File: src/rtl/pit_irq_ctrl_pkg.sv
// Shared definitions for the timer interrupt controller: state encoding and
// default counter widths.
package pit_irq_ctrl_pkg;

    typedef enum logic [1:0] {
        ST_IDLE    = 2'd0,
        ST_PENDING = 2'd1,
        ST_SERVICE = 2'd2
    } pit_state_t;

    localparam int DEF_COUNT_W = 16;
    localparam int DEF_MISS_W  = 8;

endpackage

File: src/rtl/pit_irq_ctrl_sat_counter.sv
// Event counter with synchronous clear; either wraps or holds at all-ones
// depending on sat_en.
module sat_counter #(
    parameter int WIDTH = 8
) (
    input  logic             clk,
    input  logic             reset,
    input  logic             inc,
    input  logic             clr,
    input  logic             sat_en,
    output logic [WIDTH-1:0] count
);

    logic [WIDTH-1:0] count_reg;
    logic             at_max;

    assign at_max = &count_reg;
    assign count  = count_reg;

    // Clear wins over increment so a clear coincident with an event yields 0.
    always_ff @(posedge clk) begin
        if (reset) begin
            count_reg <= '0;
        end else if (clr) begin
            count_reg <= '0;
        end else if (inc && !(sat_en && at_max)) begin
            count_reg <= count_reg + WIDTH'(1);
        end
    end

endmodule

File: src/rtl/pit_irq_ctrl.sv
// Turns the timer's one-cycle interrupt pulse into a sticky, maskable level
// cleared by a 4-phase ack handshake; counts total and lost events.
module pit_irq_ctrl
    import pit_irq_ctrl_pkg::*;
#(
    parameter int COUNT_W = DEF_COUNT_W,
    parameter int MISS_W  = DEF_MISS_W
) (
    input  logic               clk,
    input  logic               reset,
    input  logic               irq_pulse,
    input  logic               irq_mask,
    input  logic               ack,
    input  logic               clear_counts,
    output logic               irq_out,
    output logic               pending,
    output logic               ack_resp,
    output logic [COUNT_W-1:0] event_count,
    output logic [MISS_W-1:0]  missed_count
);

    pit_state_t state_reg, state_next;
    logic       deferred_reg, deferred_next;
    logic       ack_armed_reg;
    logic       miss_inc;

    // An ack still high from before reset must be seen low once before it counts.
    always_ff @(posedge clk) begin
        if (reset) begin
            state_reg     <= ST_IDLE;
            deferred_reg  <= 1'b0;
            ack_armed_reg <= 1'b0;
        end else begin
            state_reg    <= state_next;
            deferred_reg <= deferred_next;
            if (!ack) begin
                ack_armed_reg <= 1'b1;
            end
        end
    end

    always_comb begin
        state_next    = state_reg;
        deferred_next = deferred_reg;
        miss_inc      = 1'b0;
        case (state_reg)
            ST_IDLE: begin
                if (irq_pulse) begin
                    state_next = ST_PENDING;
                end
            end
            ST_PENDING: begin
                if (ack && ack_armed_reg) begin
                    state_next = ST_SERVICE;
                    if (irq_pulse) begin
                        deferred_next = 1'b1;
                    end
                end else if (irq_pulse) begin
                    miss_inc = 1'b1;
                end
            end
            ST_SERVICE: begin
                // Only one event can wait behind the one being serviced.
                if (irq_pulse) begin
                    if (deferred_reg) begin
                        miss_inc = 1'b1;
                    end else begin
                        deferred_next = 1'b1;
                    end
                end
                if (!ack) begin
                    state_next    = (deferred_reg || irq_pulse) ? ST_PENDING : ST_IDLE;
                    deferred_next = 1'b0;
                end
            end
            default: begin
                state_next    = ST_IDLE;
                deferred_next = 1'b0;
            end
        endcase
    end

    assign pending  = (state_reg == ST_PENDING);
    assign irq_out  = pending & ~irq_mask;
    assign ack_resp = (state_reg == ST_SERVICE);

    sat_counter #(
        .WIDTH (COUNT_W)
    ) u_event_counter (
        .clk    (clk),
        .reset  (reset),
        .inc    (irq_pulse),
        .clr    (clear_counts),
        .sat_en (1'b0),
        .count  (event_count)
    );

    sat_counter #(
        .WIDTH (MISS_W)
    ) u_missed_counter (
        .clk    (clk),
        .reset  (reset),
        .inc    (miss_inc),
        .clr    (clear_counts),
        .sat_en (1'b1),
        .count  (missed_count)
    );

endmodule

File: config.mk
export PLATFORM = ihp-sg13g2
export DESIGN_NAME = pit_irq_ctrl
export DESIGN_NICKNAME = d
export VERILOG_FILES = /design/src/rtl/pit_irq_ctrl_pkg.sv /design/src/rtl/pit_irq_ctrl_sat_counter.sv /design/src/rtl/pit_irq_ctrl.sv
export SDC_FILE = /design/constraint.sdc
export NUM_CORES = 1
export LEC_CHECK = 0
export BUFFER_PORTS_ARGS = -buffer_cell sg13g2_buf_2
export CORE_MARGIN = 17
export CORE_UTILIZATION = 59
export CTS_CLUSTER_SIZE = 6
export DETAILED_ROUTE_END_ITERATION = 16
export PLACE_DENSITY = 0.94
export SLEW_MARGIN = 5
export SYNTH_ARGS = -nofsm -noshare
export SYNTH_HDL_FRONTEND = slang
export SYNTH_SLANG_ARGS = --single-unit
File: constraint.sdc
create_clock -name clk -period 3.2 [get_ports clk]
set_clock_uncertainty 0.05 [all_clocks]
set_input_delay 0.32 -clock clk [delete_from_list [all_inputs] [get_ports clk]]
set_output_delay 0.32 -clock clk [all_outputs]
set_load 0.03 [all_outputs]
# Word level (Yosys, flattened, before mapping)
# Index checks and enable logic that the tools add are counted.
# word_totals
register_bits	28
input_bits	6
out_inout_bits	27
elab_cells	38
# classes
addsub	2
n_eq_ne	5
mux	14
bitwise	3
n_reduce_logical	9
# ops
cell	count
16-bit by 1-bit adder with 16-bit output (second input constant)	1
8-bit by 1-bit adder with 8-bit output (second input constant)	1
1-bit two-way mux	8
8-bit AND reduction	1
2-bit two-way mux	3
2-bit case mux with 3 select lines	1
2-bit != test (second input constant)	2
1-bit case mux with 3 select lines	1
3-bit AND reduction	1
2-bit by 1-bit == test with 1-bit output (second input constant)	1
2-bit == test (second input constant)	1
1-bit logical AND	2
2-bit logical NOT	1
2-bit by 1-bit != test with 1-bit output (second input constant)	1
1-bit NOT	2
1-bit case mux with 2 select lines	1
2-bit AND reduction	1
2-bit OR reduction	1
1-bit AND	1
1-bit logical NOT	1
1-bit logical OR	1

# Longest topological paths before layout
# Gate-level depths: netlist of the first run.
# logic_depth
depth_word	4
depth_mapped	6
depth_no_buf	5

# Hierarchy
# A second synthesis of the first run with hierarchy kept.
# hier_totals
cells_unflattened	177
area_unflattened_um2	2843.1
# modules_own_cells
module	n_inst	cells_per_inst	area_per_inst_um2	seq_area_each_um2
sat_counter (u_event_counter)	1	97	1593.0	783.8
sat_counter (u_missed_counter)	1	51	823.7	391.9
pit_irq_ctrl	1	29	426.3	196.0

# Worst setup path after synthesis of the first run
# No wires, ideal clock.
# synth_timing
kind	input port to flip-flop
startpoint	input irq_pulse
endpoint	register u_event_counter.count_reg[15] (netlist: u_event_counter.count[15])
setup_ns	0.126
arrival_time_ns	0.948
required_time_ns	3.024
path_slack_ns	2.076
cell_stages	6
n_path_buf	2
cell_sequence	buf_8 > nand4_1 > buf_4 > nor4_2 > a21o_1 > a21oi_1
# synth_lines
element	line_no	source
from (decl)	pit_irq_ctrl.sv:11	input logic irq_pulse,
to (signal assigned)	pit_irq_ctrl_sat_counter.sv:27	count_reg <= count_reg + WIDTH'(1);
to (decl)	pit_irq_ctrl_sat_counter.sv:14	logic [WIDTH-1:0] count_reg;

# Worst setup path after layout of the first run
# layout_timing
startpoint	register u_event_counter.count_reg[3] (netlist: u_event_counter.count[3])
endpoint	register u_event_counter.count_reg[15] (netlist: u_event_counter.count[15])
# layout_between
elab_chain_len	1
# layout_lines
element	line_no
16-bit by 1-bit adder with 16-bit output	pit_irq_ctrl_sat_counter.sv:27
# Every way passes these cells.
# A chain may end at the register's enable or synchronous reset.

==> results of run 1 <==
cell families (layout without fill, tap and decap cells):
family,after synthesis,count (layout)
other,1,28
AND/OR/NAND/NOR,77,77
AO/OA/AOI/OAI,12,12
XOR/XNOR,15,15
buffers and inverters,18,53
flip-flops,28,28
multiplexers,6,6
worst max-delay path: stages, from the launching register on:
cell and delay [ns]:
dfrbpq_1 0.26, nand4_1 0.45, nor4_2 0.28, nand3_1 0.14, a21oi_1 0.08
final cells by class:
type	count	area, um^2	share of cell area (%)
multi-input combinational	110	1150	36.4
sequential	28	1370	43.4
tie	28	203	6.43
inverter	11	63.5	2.01
timing repair buffer	37	327	10.3
clock buffer	5	45.4	1.43
placed cells by master (no fill, tap or decap), types with 6 or more instances in the layout:
cell type	Yosys	routed
inv_1	9	9
nand3_1	6	6
buf_2	2	37
nor4_1	8	8
tiehi	1	28
nand4_1	7	7
nor2_1	26	26
mux2_1	6	6
xnor2_1	10	10
dfrbpq_1	28	28
nand2_1	7	7
synthesized netlist by cell type:
library cell  number  area share (%)
inv_1              9             1.8
dfrbpq_1          28              51
a221oi_1           1            0.54
buf_1              2            0.54
a21o_1             2            0.95
nand2b_1           2            0.68
or4_1              1            0.54
nor2_1            26             7.0
xnor2_1           10             5.4
or3_1              1            0.47
and2_1             5             1.7
and3_1             1            0.47
inv_2              2            0.54
buf_4              2             1.1
nor2b_1            1            0.34
nand3_1            6             2.0
and4_1             1            0.54
o21ai_1            2            0.68
a21oi_1            5             1.7
a22oi_1            2            0.81
nor4_1             8             3.2
mux2_1             6             4.1
nor4_2             1            0.81
tiehi              1            0.27
buf_8              1            0.88
nand3b_1           1            0.47
buf_2              2            0.68
or2_1              4             1.4
nand2_1            7             1.9
nand4_1            7             2.8
xor2_1             5             2.7
nor3_1             5             1.7
through the flow:
stage / cell area, um^2 / power, mW / util [%] / worst slack [ns]
after floorplan: 2880 / 0.506 / - / 2.08
after global placement: 3120 / 0.513 / 72.7 / 1.86
after detailed placement: 3120 / 0.515 / 72.7 / 1.80
after CTS: 3160 / 0.606 / 73.8 / 1.82
after global routing: 3160 / 0.623 / 73.8 / 1.70
final: 3160 / 0.604 / 73.8 / 1.81
where the power goes:
| group | switching, mW | internal (mW) | total, mW |
|---|---|---|---|
| sequential | 0.00326 | 0.472 | 0.475 |
| combinational | 0.0207 | 0.00936 | 0.0300 |
| clock | 0.0671 | 0.0315 | 0.0987 |
| total | 0.0910 | 0.513 | 0.604 |
routing by layer:
layer   vias up  global-route usage (%)
Metal5        -                       0
Metal1      653                       -
Metal2      548                    20.1
Metal3       29                    9.70
Metal4        0                       0
path summary, 6_finish.rpt:
check | start | to | slack [ns] | cells past startpoint
max reg2reg | u_event_counter.count[3]$_SDFFE_PP0P_ | u_event_counter.count[15]$_SDFFE_PP0P_ | 1.81 | 4
min reg2reg | ack_armed_reg$_SDFFE_PP0N_ | ack_armed_reg$_SDFFE_PP0N_ | 0.29 | 2
max | u_event_counter.count[3]$_SDFFE_PP0P_ | u_event_counter.count[15]$_SDFFE_PP0P_ | 1.81 | 4
min | reset | state_reg[1]$_SDFFE_PP0P_ | 0.21 | 2
==> results.rst, run 1 <==
.. list-table::
   :header-rows: 1

   * - Metric
     - Value
   * - Run status
     - finished, final reports clean
   * - First-iteration detailed-routing DRC count
     - 53
   * - Final estimated routing congestion in global placement
     - 0.521
   * - Number of global-route vias before repair
     - 1274
   * - Total negative slack for setup checks
     - 0 ns
   * - Number of placed instances, taps included
     - 214
   * - Width of the die
     - 101 um
   * - P per Cell Area
     - 191 nW/um^2
   * - Share of cell area taken by muxes after synthesis
     - 4.06%
   * - Arrival time worst endpoint
     - 1.42 ns
   * - Total of endpoints with negative setup slack in the final report
     - 0
   * - Post-detailed-route DRC marker count
     - 0
   * - Number of detailed-routing iterations run before antenna repair
     - 4
   * - Sum of Metal3 wire segment lengths after detailed routing
     - 1950 um
   * - Number of max-slew violations in the final report
     - 0
   * - Reg clk slew, reported paths
     - 0.08 ns
   * - Clock root buffer master
     - buf_2
   * - YS warnings
     - 1
   * - Routed via count
     - 1230
   * - Type of the worst setup path
     - reg2reg
   * - Placeable core region
     - 4290 um^2
   * - Relative slew slack
     - 80.6%
   * - Kind of end point of the critical path
     - flop
   * - Synth-to-layout area growth
     - 18.0%
   * - Estimated wirelength of the detail-placed design
     - 3900 um
   * - Number of antenna violations at the first check in global routing
     - 0
   * - Fin cells
     - 219
   * - Flip-flop count of the largest register, all copies and words added
     - 16
   * - Starting density of the core
     - 62.5%
   * - Required time at the endpoint of the critical path
     - 3.23 ns
   * - Total number of H-tree levels
     - 2
   * - Routed Wire Length
     - 4880 um
   * - Worst IR Drop VDD
     - 1060 uV
   * - Maximum number of pins on one net before global-route repair
     - 9
   * - Highest routed metal layer
     - Metal4
   * - Reported leakage power
     - 84.1 nW
   * - Fraction of the yosys area taken by sequential cells
     - 51.2%
   * - Vertical die dimension
     - 101 um
   * - Wire length of the first global-routing pass
     - 8340 um
   * - Largest family of logic cells by synthesized area
     - simple AND/OR/NAND/NOR gates
   * - Distinct cells, synth
     - 32
   * - Syn Std Cell Area
     - 2680 um^2
   * - Worst Max-Slew Pin Slew
     - 0.486 ns
   * - Number of max-fanout violations in the final report
     - 0
   * - Total grt overflow
     - 0
   * - Total of max-cap violations
     - 0
   * - Quantity of hold-fixing buffers added after cts
     - 0
   * - Clock Tree Buf Depth
     - 2
   * - Ratio of cells with drive above 1 in the final layout
     - 18.3%
   * - Final Critical Period
     - 1.39 ns
   * - Sum of routed wire segments on Metal2
     - 2830 um
   * - Post-detailed-route wirelength per cell
     - 22.3 um
   * - Post-CTS repair timing setup buffer count
     - 0
   * - Gate count of the mapped netlist
     - 157
   * - Startpoint Class
     - flop
   * - DR vias/cell
     - 5.62
   * - Worst Hold Class
     - in2reg
   * - Diode insertion count for antenna repair
     - 0
   * - Post-synthesis compound-gate area fraction
     - 4.67%
   * - Critical path fanouts, max
     - 8
   * - Number of standard-cell rows in the floorplan
     - 17
   * - CTS tree
     - built
   * - Sinks on the clock net
     - 28
   * - Port-buffer cells
     - 32
   * - Total routing usage reported by global routing
     - 7.08%
   * - Period utilization
     - 43.4%
   * - Die area
     - 10300 um^2
   * - Total count of hold-check failures in the final report
     - 0
   * - Number of tap instances
     - 0
   * - Number of cells upsized or downsized after cts
     - 0
   * - Final Hold Slack
     - 0.207 ns
   * - Xor/xnor cell area share of the yosys netlist
     - 8.12%
   * - Remaining number of nets flagged by the antenna check after routing
     - 0
   * - Filler cells
     - 200
   * - Avg Synthesized Cell Area
     - 17.1 um^2
   * - Routed wire length on Metal4
     - 96 um
   * - Achievable Freq
     - 721 MHz
   * - Number of clock buffers inserted by TritonCTS
     - 5
   * - Synthesized flop and latch total
     - 28
   * - Unrepaired setup endpoints after global routing
     - no
   * - Post-synthesis share of cell area spent on and, or, nand and nor gates
     - 26.1%
   * - Num ports
     - 33
   * - Latest clock arrival within the worst-skew pair
     - 0.21 ns
   * - Net count reported at finish
     - 227
(Power assumes the default switching activity.)
==> inputs of run 2 (changes only) <==
--- a/config.mk
+++ b/config.mk
@@ -7,10 +7,10 @@
 export LEC_CHECK = 0
 export BUFFER_PORTS_ARGS = -buffer_cell sg13g2_buf_2
 export CORE_MARGIN = 17
-export CORE_UTILIZATION = 59
+export CORE_UTILIZATION = 55
 export CTS_CLUSTER_SIZE = 6
 export DETAILED_ROUTE_END_ITERATION = 16
-export PLACE_DENSITY = 0.94
+export PLACE_DENSITY = 0.89
 export SLEW_MARGIN = 5
 export SYNTH_ARGS = -nofsm -noshare
 export SYNTH_HDL_FRONTEND = slang
==> constraint.sdc (replaced) <==
create_clock -name clk -period 1.33 [get_ports clk]
set_clock_uncertainty 0.05 [all_clocks]
set_input_delay 0.133 -clock clk [delete_from_list [all_inputs] [get_ports clk]]
set_output_delay 0.133 -clock clk [all_outputs]
set_load 0.03 [all_outputs]
==> run 2 against run 1 <==
Setup slack got worse by 1.7 ns. Total power rose by 140%. Via count rose by 0.65%. Cell count rose by 0.91%. Fmax rose by 15%. Hold slack got worse by 0.18 ns. Clock power rose by 140%. Utilization fell by 2.2 points. Non-clock buffer count rose by 2. Largest cell class unchanged.
==> results.rst, run 2 (synthesis gave the netlist of run 1 again) <==
.. list-table::
   :header-rows: 1

   * - Metric
     - Value
   * - Most frequent standard cell in the layout excluding fill and tap cells
     - buf_2 (unchanged)
   * - First-iteration detailed-routing DRC count
     - 62 (was 53)
   * - Type of the worst setup path
     - reg2reg (unchanged)
   * - Post-CTS repair timing setup buffer count
     - 0 (unchanged)
   * - Remaining number of nets flagged by the antenna check after routing
     - 0 (unchanged)
   * - Wire length of the first global-routing pass
     - 7880 um (was 8340 um)
   * - Total of max-cap violations
     - 0 (unchanged)
   * - Reported leakage power
     - 93.0 nW (was 84.1 nW)
   * - Final Hold Slack
     - 0.0296 ns (was 0.207 ns)
   * - Placement-stage cell area
     - 3130 um^2 (was 3120 um^2)
   * - Vertical die dimension
     - 104 um (was 101 um)
   * - Placeable core region
     - 4440 um^2 (was 4290 um^2)
   * - Sum of routed wire segments on Metal2
     - 2800 um (was 2830 um)
   * - Net count reported at finish
     - 229 (was 227)
   * - Period utilization
     - 90.6% (was 43.4%)
   * - Port-buffer cells
     - 32 (unchanged)
   * - Starting density of the core
     - 60.3% (was 62.5%)
   * - Ratio of cells with drive above 1 in the final layout
     - 18.1% (was 18.3%)
   * - Unrepaired setup endpoints after global routing
     - no (unchanged)
   * - Number of antenna violations at the first check in global routing
     - 0 (unchanged)
   * - Total grt overflow
     - 0 (unchanged)
   * - Width of the die
     - 104 um (was 101 um)
   * - Total routing usage reported by global routing
     - 6.62% (was 7.08%)
   * - Arrival time worst endpoint
     - 1.26 ns (was 1.42 ns)
   * - Clock root buffer master
     - buf_2 (unchanged)
   * - Flip-flop count of the largest register, all copies and words added
     - 16 (unchanged)
   * - Total power
     - 1.45 mW (was 604 uW)
   * - Quantity of hold-fixing buffers added after cts
     - 0 (unchanged)
   * - Diode insertion count for antenna repair
     - 0 (unchanged)
   * - Total number of H-tree levels
     - 2 (unchanged)
   * - Run status
     - finished, final reports clean (unchanged)
   * - Maximum number of pins on one net before global-route repair
     - 9 (unchanged)
   * - Final estimated routing congestion in global placement
     - 0.491 (was 0.521)
   * - Worst Hold Class
     - in2reg (unchanged)
   * - Number of tap instances
     - 0 (unchanged)
   * - Worst Max-Slew Pin Slew
     - 0.343 ns (was 0.486 ns)
   * - Reg clk slew, reported paths
     - 0.07 ns (was 0.08 ns)
   * - Die area
     - 10800 um^2 (was 10300 um^2)
   * - Final Critical Period
     - 1.21 ns (was 1.39 ns)
   * - Total negative slack for setup checks
     - 0 ns (unchanged)
   * - Number of cells upsized or downsized after cts
     - 0 (unchanged)
   * - Kind of end point of the critical path
     - flop (unchanged)
   * - Startpoint Class
     - flop (unchanged)
   * - Post-detailed-route wirelength per cell
     - 21.5 um (was 22.3 um)
   * - Highest routed metal layer
     - Metal4 (unchanged)
   * - Latest clock arrival within the worst-skew pair
     - 0.21 ns (about the same)
   * - Required time at the endpoint of the critical path
     - 1.38 ns (was 3.23 ns)
   * - P per Cell Area
     - 457 nW/um^2 (was 191 nW/um^2)
   * - Final Cell Area
     - 3180 um^2 (was 3160 um^2)
   * - Estimated wirelength of the detail-placed design
     - 3810 um (was 3900 um)
   * - Worst IR Drop VDD
     - 5470 uV (was 1060 uV)
   * - Sum of Metal3 wire segment lengths after detailed routing
     - 1790 um (was 1950 um)
   * - Routed wire length on Metal4
     - 153 um (was 96 um)
   * - Sinks on the clock net
     - 28 (unchanged)
   * - Number of max-fanout violations in the final report
     - 0 (unchanged)
   * - Number of standard-cell rows in the floorplan
     - 17 (unchanged)
   * - Fin cells
     - 221 (was 219)
   * - Post-detailed-route DRC marker count
     - 0 (unchanged)
   * - Total of endpoints with negative setup slack in the final report
     - 0 (unchanged)
   * - Synth-to-layout area growth
     - 18.6% (was 18.0%)
   * - Critical path fanouts, max
     - 7 (was 8)
   * - DR vias/cell
     - 5.60 (was 5.62)
   * - Routed via count
     - 1238 (was 1230)
   * - Relative slew slack
     - 86.3% (was 80.6%)
   * - Number of placed instances, taps included
     - 216 (was 214)
   * - Number of detailed-routing iterations run before antenna repair
     - 4 (unchanged)
   * - Total count of hold-check failures in the final report
     - 0 (unchanged)
   * - CTS tree
     - built (unchanged)
   * - Most frequent cells in the layout
     - buf_2 (37), dfrbpq_1 (28), tiehi (28) (unchanged)
   * - Num ports
     - 33 (unchanged)
   * - Number of global-route vias before repair
     - 1275 (was 1274)
   * - Routed Wire Length
     - 4750 um (was 4880 um)
   * - Number of max-slew violations in the final report
     - 0 (unchanged)
   * - Number of clock buffers inserted by TritonCTS
     - 5 (unchanged)
   * - Achievable Freq
     - 830 MHz (was 721 MHz)
   * - Clock Tree Buf Depth
     - 2 (unchanged)
==> run 2: cell types whose count changed in the layout (fill, tap and decap cells not counted), sizes merged <==
cell  delta
buf      +2
==> run 2: where the power goes <==
group / switching, mW / internal (mW) / total, mW
clock: 0.161 / 0.0757 / 0.236
sequential: 0.00750 / 1.14 / 1.14
combinational: 0.0493 / 0.0226 / 0.0719
==> run 2: critical path, cell delays in order (launching register included) <==
cell and delay (ns):
dfrbpq_1 0.24, nand2b_1 0.14, inv_2 0.05, a22oi_1 0.18
nor4_1 0.25, mux2_1 0.20
==> run 2: layout make-up <==
cell class | count | area, um^2
fill | 205 | 1260
tie | 28 | 203
multi-input combinational | 110 | 1150
clock buffer | 5 | 45.4
sequential | 28 | 1370
inverter | 11 | 63.5
timing repair buffer | 39 | 341
==> run 2: final timing paths <==
| kind | start | endpoint | slack (ns) | cells past startpoint |
|---|---|---|---|---|
| setup reg to reg | state_reg[0]$_SDFFE_PP0P_ | u_missed_counter.count[4]$_SDFFE_PP0P_ | 0.12 | 5 |
| setup / recovery | state_reg[0]$_SDFFE_PP0P_ | u_missed_counter.count[4]$_SDFFE_PP0P_ | 0.12 | 5 |
| hold / removal | reset | ack_armed_reg$_SDFFE_PP0N_ | 0.03 | 2 |
| hold reg to reg | ack_armed_reg$_SDFFE_PP0N_ | ack_armed_reg$_SDFFE_PP0N_ | 0.29 | 2 |
==> run 2: per-stage QoR <==
stage                     setup slack, ns  util [%]
final                               0.125      71.5
after global routing               0.0172      71.5
after CTS                           0.145      71.5
after detailed placement            0.158      70.5
after global placement              0.202      70.5
after floorplan                     0.227         -
==> run 2: per-layer routing <==
layer   up-vias  track usage (%)
Metal1      652                -
Metal2      548             19.0
Metal3       38             8.69
Metal4        0            0.135
Metal5        -                0
==> inputs of run 3 (changes only) <==
--- a/config.mk
+++ b/config.mk
@@ -10,6 +10,7 @@
 export CORE_UTILIZATION = 55
 export CTS_CLUSTER_SIZE = 6
 export DETAILED_ROUTE_END_ITERATION = 16
+export HOLD_SLACK_MARGIN = 0.08
 export PLACE_DENSITY = 0.89
 export SLEW_MARGIN = 5
 export SYNTH_ARGS = -nofsm -noshare
==> run 3 against run 2 <==
Hold slack improved by 0.11 ns. Non-clock buffer count up 3. Total power is 0.46% higher. Die area stayed put. First-iteration DRC count rose by 9.7%. Utilization increased by 1.1 points. Fmax shrank 0.32%. Setup slack got worse by 0.0039 ns. Critical path depth is the same. Global-route usage is essentially flat. Critical endpoint unchanged.
==> results.rst, run 3 (synthesis gave the netlist of run 1 again) <==
.. list-table::
   :header-rows: 1

   * - Metric
     - Value
   * - Post-detailed-route wirelength per cell
     - 21.2 um (was 21.5 um)
   * - CTS tree
     - built (unchanged)
   * - Routed Wire Length
     - 4750 um (about the same)
   * - Achievable Freq
     - 827 MHz (was 830 MHz)
   * - Number of global-route vias before repair
     - 1290 (was 1275)
   * - Number of clock buffers inserted by TritonCTS
     - 5 (unchanged)
   * - Required time at the endpoint of the critical path
     - 1.39 ns (was 1.38 ns)
   * - Final Hold Slack
     - 0.135 ns (was 0.0296 ns)
   * - Post-detailed-route DRC marker count
     - 0 (unchanged)
   * - Register-to-register setup slack
     - 0.12 ns (about the same)
   * - Port-buffer cells
     - 32 (unchanged)
   * - Sum of Metal3 wire segment lengths after detailed routing
     - 1810 um (was 1790 um)
   * - Depth of the worst register-to-register path
     - 5 (unchanged)
   * - Number of antenna violations at the first check in global routing
     - 0 (unchanged)
   * - Critical path fanouts, max
     - 7 (unchanged)
   * - Number of detailed-routing iterations run before antenna repair
     - 4 (unchanged)
   * - Routed via count
     - 1244 (was 1238)
   * - Number of max-fanout violations in the final report
     - 0 (unchanged)
   * - Remaining number of nets flagged by the antenna check after routing
     - 0 (unchanged)
   * - Worst Max-Slew Pin Slew
     - 0.346 ns (was 0.343 ns)
   * - Final estimated routing congestion in global placement
     - 0.491 (unchanged)
   * - WHS Endpoint
     - u_missed_counter.count[6]$_SDFFE_PP0P_ (was ack_armed_reg$_SDFFE_PP0N_)
   * - Most frequent standard cell in the layout excluding fill and tap cells
     - buf_2 (unchanged)
   * - Wire length of the first global-routing pass
     - 7910 um (was 7880 um)
   * - Total count of hold-check failures in the final report
     - 0 (unchanged)
   * - Total routing usage reported by global routing
     - 6.64% (was 6.62%)
   * - Worst IR Drop VDD
     - 5470 uV (about the same)
   * - Total negative slack for setup checks
     - 0 ns (unchanged)
   * - Worst hold path stage count
     - 3 (was 2)
   * - Relative slew slack
     - 86.2% (was 86.3%)
   * - Min-delay src
     - clear_counts (was reset)
   * - Ratio of cells with drive above 1 in the final layout
     - 17.9% (was 18.1%)
   * - Number of cells upsized or downsized after cts
     - 0 (unchanged)
   * - Estimated wirelength of the detail-placed design
     - 3810 um (unchanged)
   * - Number of standard-cell rows in the floorplan
     - 17 (unchanged)
   * - Sinks on the clock net
     - 28 (unchanged)
   * - Total of max-cap violations
     - 0 (unchanged)
   * - Die area
     - 10800 um^2 (unchanged)
   * - Num ports
     - 33 (unchanged)
   * - Startpoint Class
     - flop (unchanged)
   * - Net count reported at finish
     - 232 (was 229)
   * - First-iteration detailed-routing DRC count
     - 68 (was 62)
   * - Reg clk slew, reported paths
     - 0.07 ns (about the same)
   * - Synth-to-layout area growth
     - 20.4% (was 18.6%)
   * - Sum of routed wire segments on Metal2
     - 2780 um (was 2800 um)
   * - Routed wire length on Metal4
     - 165 um (was 153 um)
   * - Placeable core region
     - 4440 um^2 (unchanged)
   * - Maximum number of pins on one net before global-route repair
     - 9 (unchanged)
   * - Period utilization
     - 90.9% (was 90.6%)
   * - Most frequent cells in the layout
     - buf_2 (37), dfrbpq_1 (28), tiehi (28) (unchanged)
   * - Post-CTS repair timing setup buffer count
     - 0 (unchanged)
   * - Total grt overflow
     - 0 (unchanged)
   * - Total number of H-tree levels
     - 2 (unchanged)
   * - Kind of end point of the critical path
     - flop (unchanged)
   * - Final Critical Period
     - 1.21 ns (about the same)
   * - Diode insertion count for antenna repair
     - 0 (unchanged)
   * - Type of the worst setup path
     - reg2reg (unchanged)
   * - Flip-flop count of the largest register, all copies and words added
     - 16 (unchanged)
   * - Run status
     - finished, final reports clean (unchanged)
   * - P per Cell Area
     - 452 nW/um^2 (was 457 nW/um^2)
   * - Arrival time worst endpoint
     - 1.27 ns (was 1.26 ns)
   * - Unrepaired setup endpoints after global routing
     - no (unchanged)
   * - Reported leakage power
     - 91.0 nW (was 93.0 nW)
   * - Source of the worst register-to-register timing path
     - state_reg[0]$_SDFFE_PP0P_ (unchanged)
   * - Core Util, Final
     - 72.6% (was 71.5%)
   * - Total of endpoints with negative setup slack in the final report
     - 0 (unchanged)
   * - Number of max-slew violations in the final report
     - 0 (unchanged)
   * - Width of the die
     - 104 um (unchanged)
   * - Terminus of the critical flop-to-flop path
     - u_missed_counter.count[4]$_SDFFE_PP0P_ (unchanged)
   * - Final setup margin
     - 0.121 ns (was 0.125 ns)
   * - Number of tap instances
     - 0 (unchanged)
   * - DR vias/cell
     - 5.55 (was 5.60)
   * - Vertical die dimension
     - 104 um (unchanged)
   * - Clock root buffer master
     - buf_2 (unchanged)
   * - Latest clock arrival within the worst-skew pair
     - 0.21 ns (about the same)
   * - Worst slack at placement
     - 0.158 ns (unchanged)
   * - Worst Hold Class
     - in2reg (unchanged)
   * - Clock Tree Buf Depth
     - 2 (unchanged)
   * - Starting density of the core
     - 60.3% (unchanged)
[run 3: changes by cell type in the layout (fill, tap and decap cells not counted)]
cell	delta
dlygate4sd3_1	+3
[run 3: worst max path at each step]
stage | startpoint | to | slack, ns
after CTS | state_reg[0]$_SDFFE_PP0P_ | u_missed_counter.count[2]$_SDFFE_PP0P_ | 0.15
after global routing | u_event_counter.count[0]$_SDFFE_PP0P_ | u_event_counter.count[8]$_SDFFE_PP0P_ | 0.02
final | state_reg[0]$_SDFFE_PP0P_ | u_missed_counter.count[4]$_SDFFE_PP0P_ | 0.12
after floorplan | u_event_counter.count[3]$_SDFFE_PP0P_ | u_event_counter.count[15]$_SDFFE_PP0P_ | 0.23
after global placement | state_reg[1]$_SDFFE_PP0P_ | u_missed_counter.count[4]$_SDFFE_PP0P_ | 0.20
after detailed placement | state_reg[0]$_SDFFE_PP0P_ | u_missed_counter.count[4]$_SDFFE_PP0P_ | 0.16
[run 3: power breakdown]
part / total, mW / internal [mW] / switching [mW]
Clock: 0.237 / 0.0757 / 0.161
Sequential: 1.14 / 1.14 / 0.00759
Combinational: 0.0778 / 0.0278 / 0.0500
Total: 1.46 / 1.24 / 0.219
[run 3: layout make-up]
| cell class | count | area [um^2] |
|---|---|---|
| clock buffers | 5 | 45.4 |
| tie cells | 28 | 203 |
| flip-flops and latches | 28 | 1370 |
| fillers | 201 | 1220 |
| inverters | 11 | 63.5 |
| multi-input cells | 110 | 1150 |
| repair buffers | 42 | 390 |
[run 3: worst max-delay path, cell delays in order, from the launching register on]
cell and delay [ns]:
dfrbpq_1 0.24, nand2b_1 0.14, inv_2 0.05, a22oi_1 0.18
nor4_1 0.25, mux2_1 0.20
[run 3: routing by layer]
| layer | share of wire, % | global-route usage, % | vias to the layer above |
|---|---|---|---|
| Metal2 | 58 | 19.1 | 552 |
| Metal4 | 3.5 | 0.135 | 0 |
| Metal3 | 38 | 8.72 | 34 |
| Metal1 | - | - | 658 |
| Metal5 | 0 | 0 | - |
[run 3: through the flow]
step / cell area, um^2 / instances / total power, mW
after floorplan: 2880 / 184 / 1.22
after global placement: 3130 / 216 / 1.23
after detailed placement: 3130 / 216 / 1.24
after CTS: 3230 / 224 / 1.46
after global routing: 3230 / 224 / 1.50
final: 3230 / 224 / 1.46
[run 3: what timing repair did]
action,4_1_cts,5_1_grt
endpoints found under the hold margin,4,0
setup endpoints to repair,0,0
hold buffers,3,0
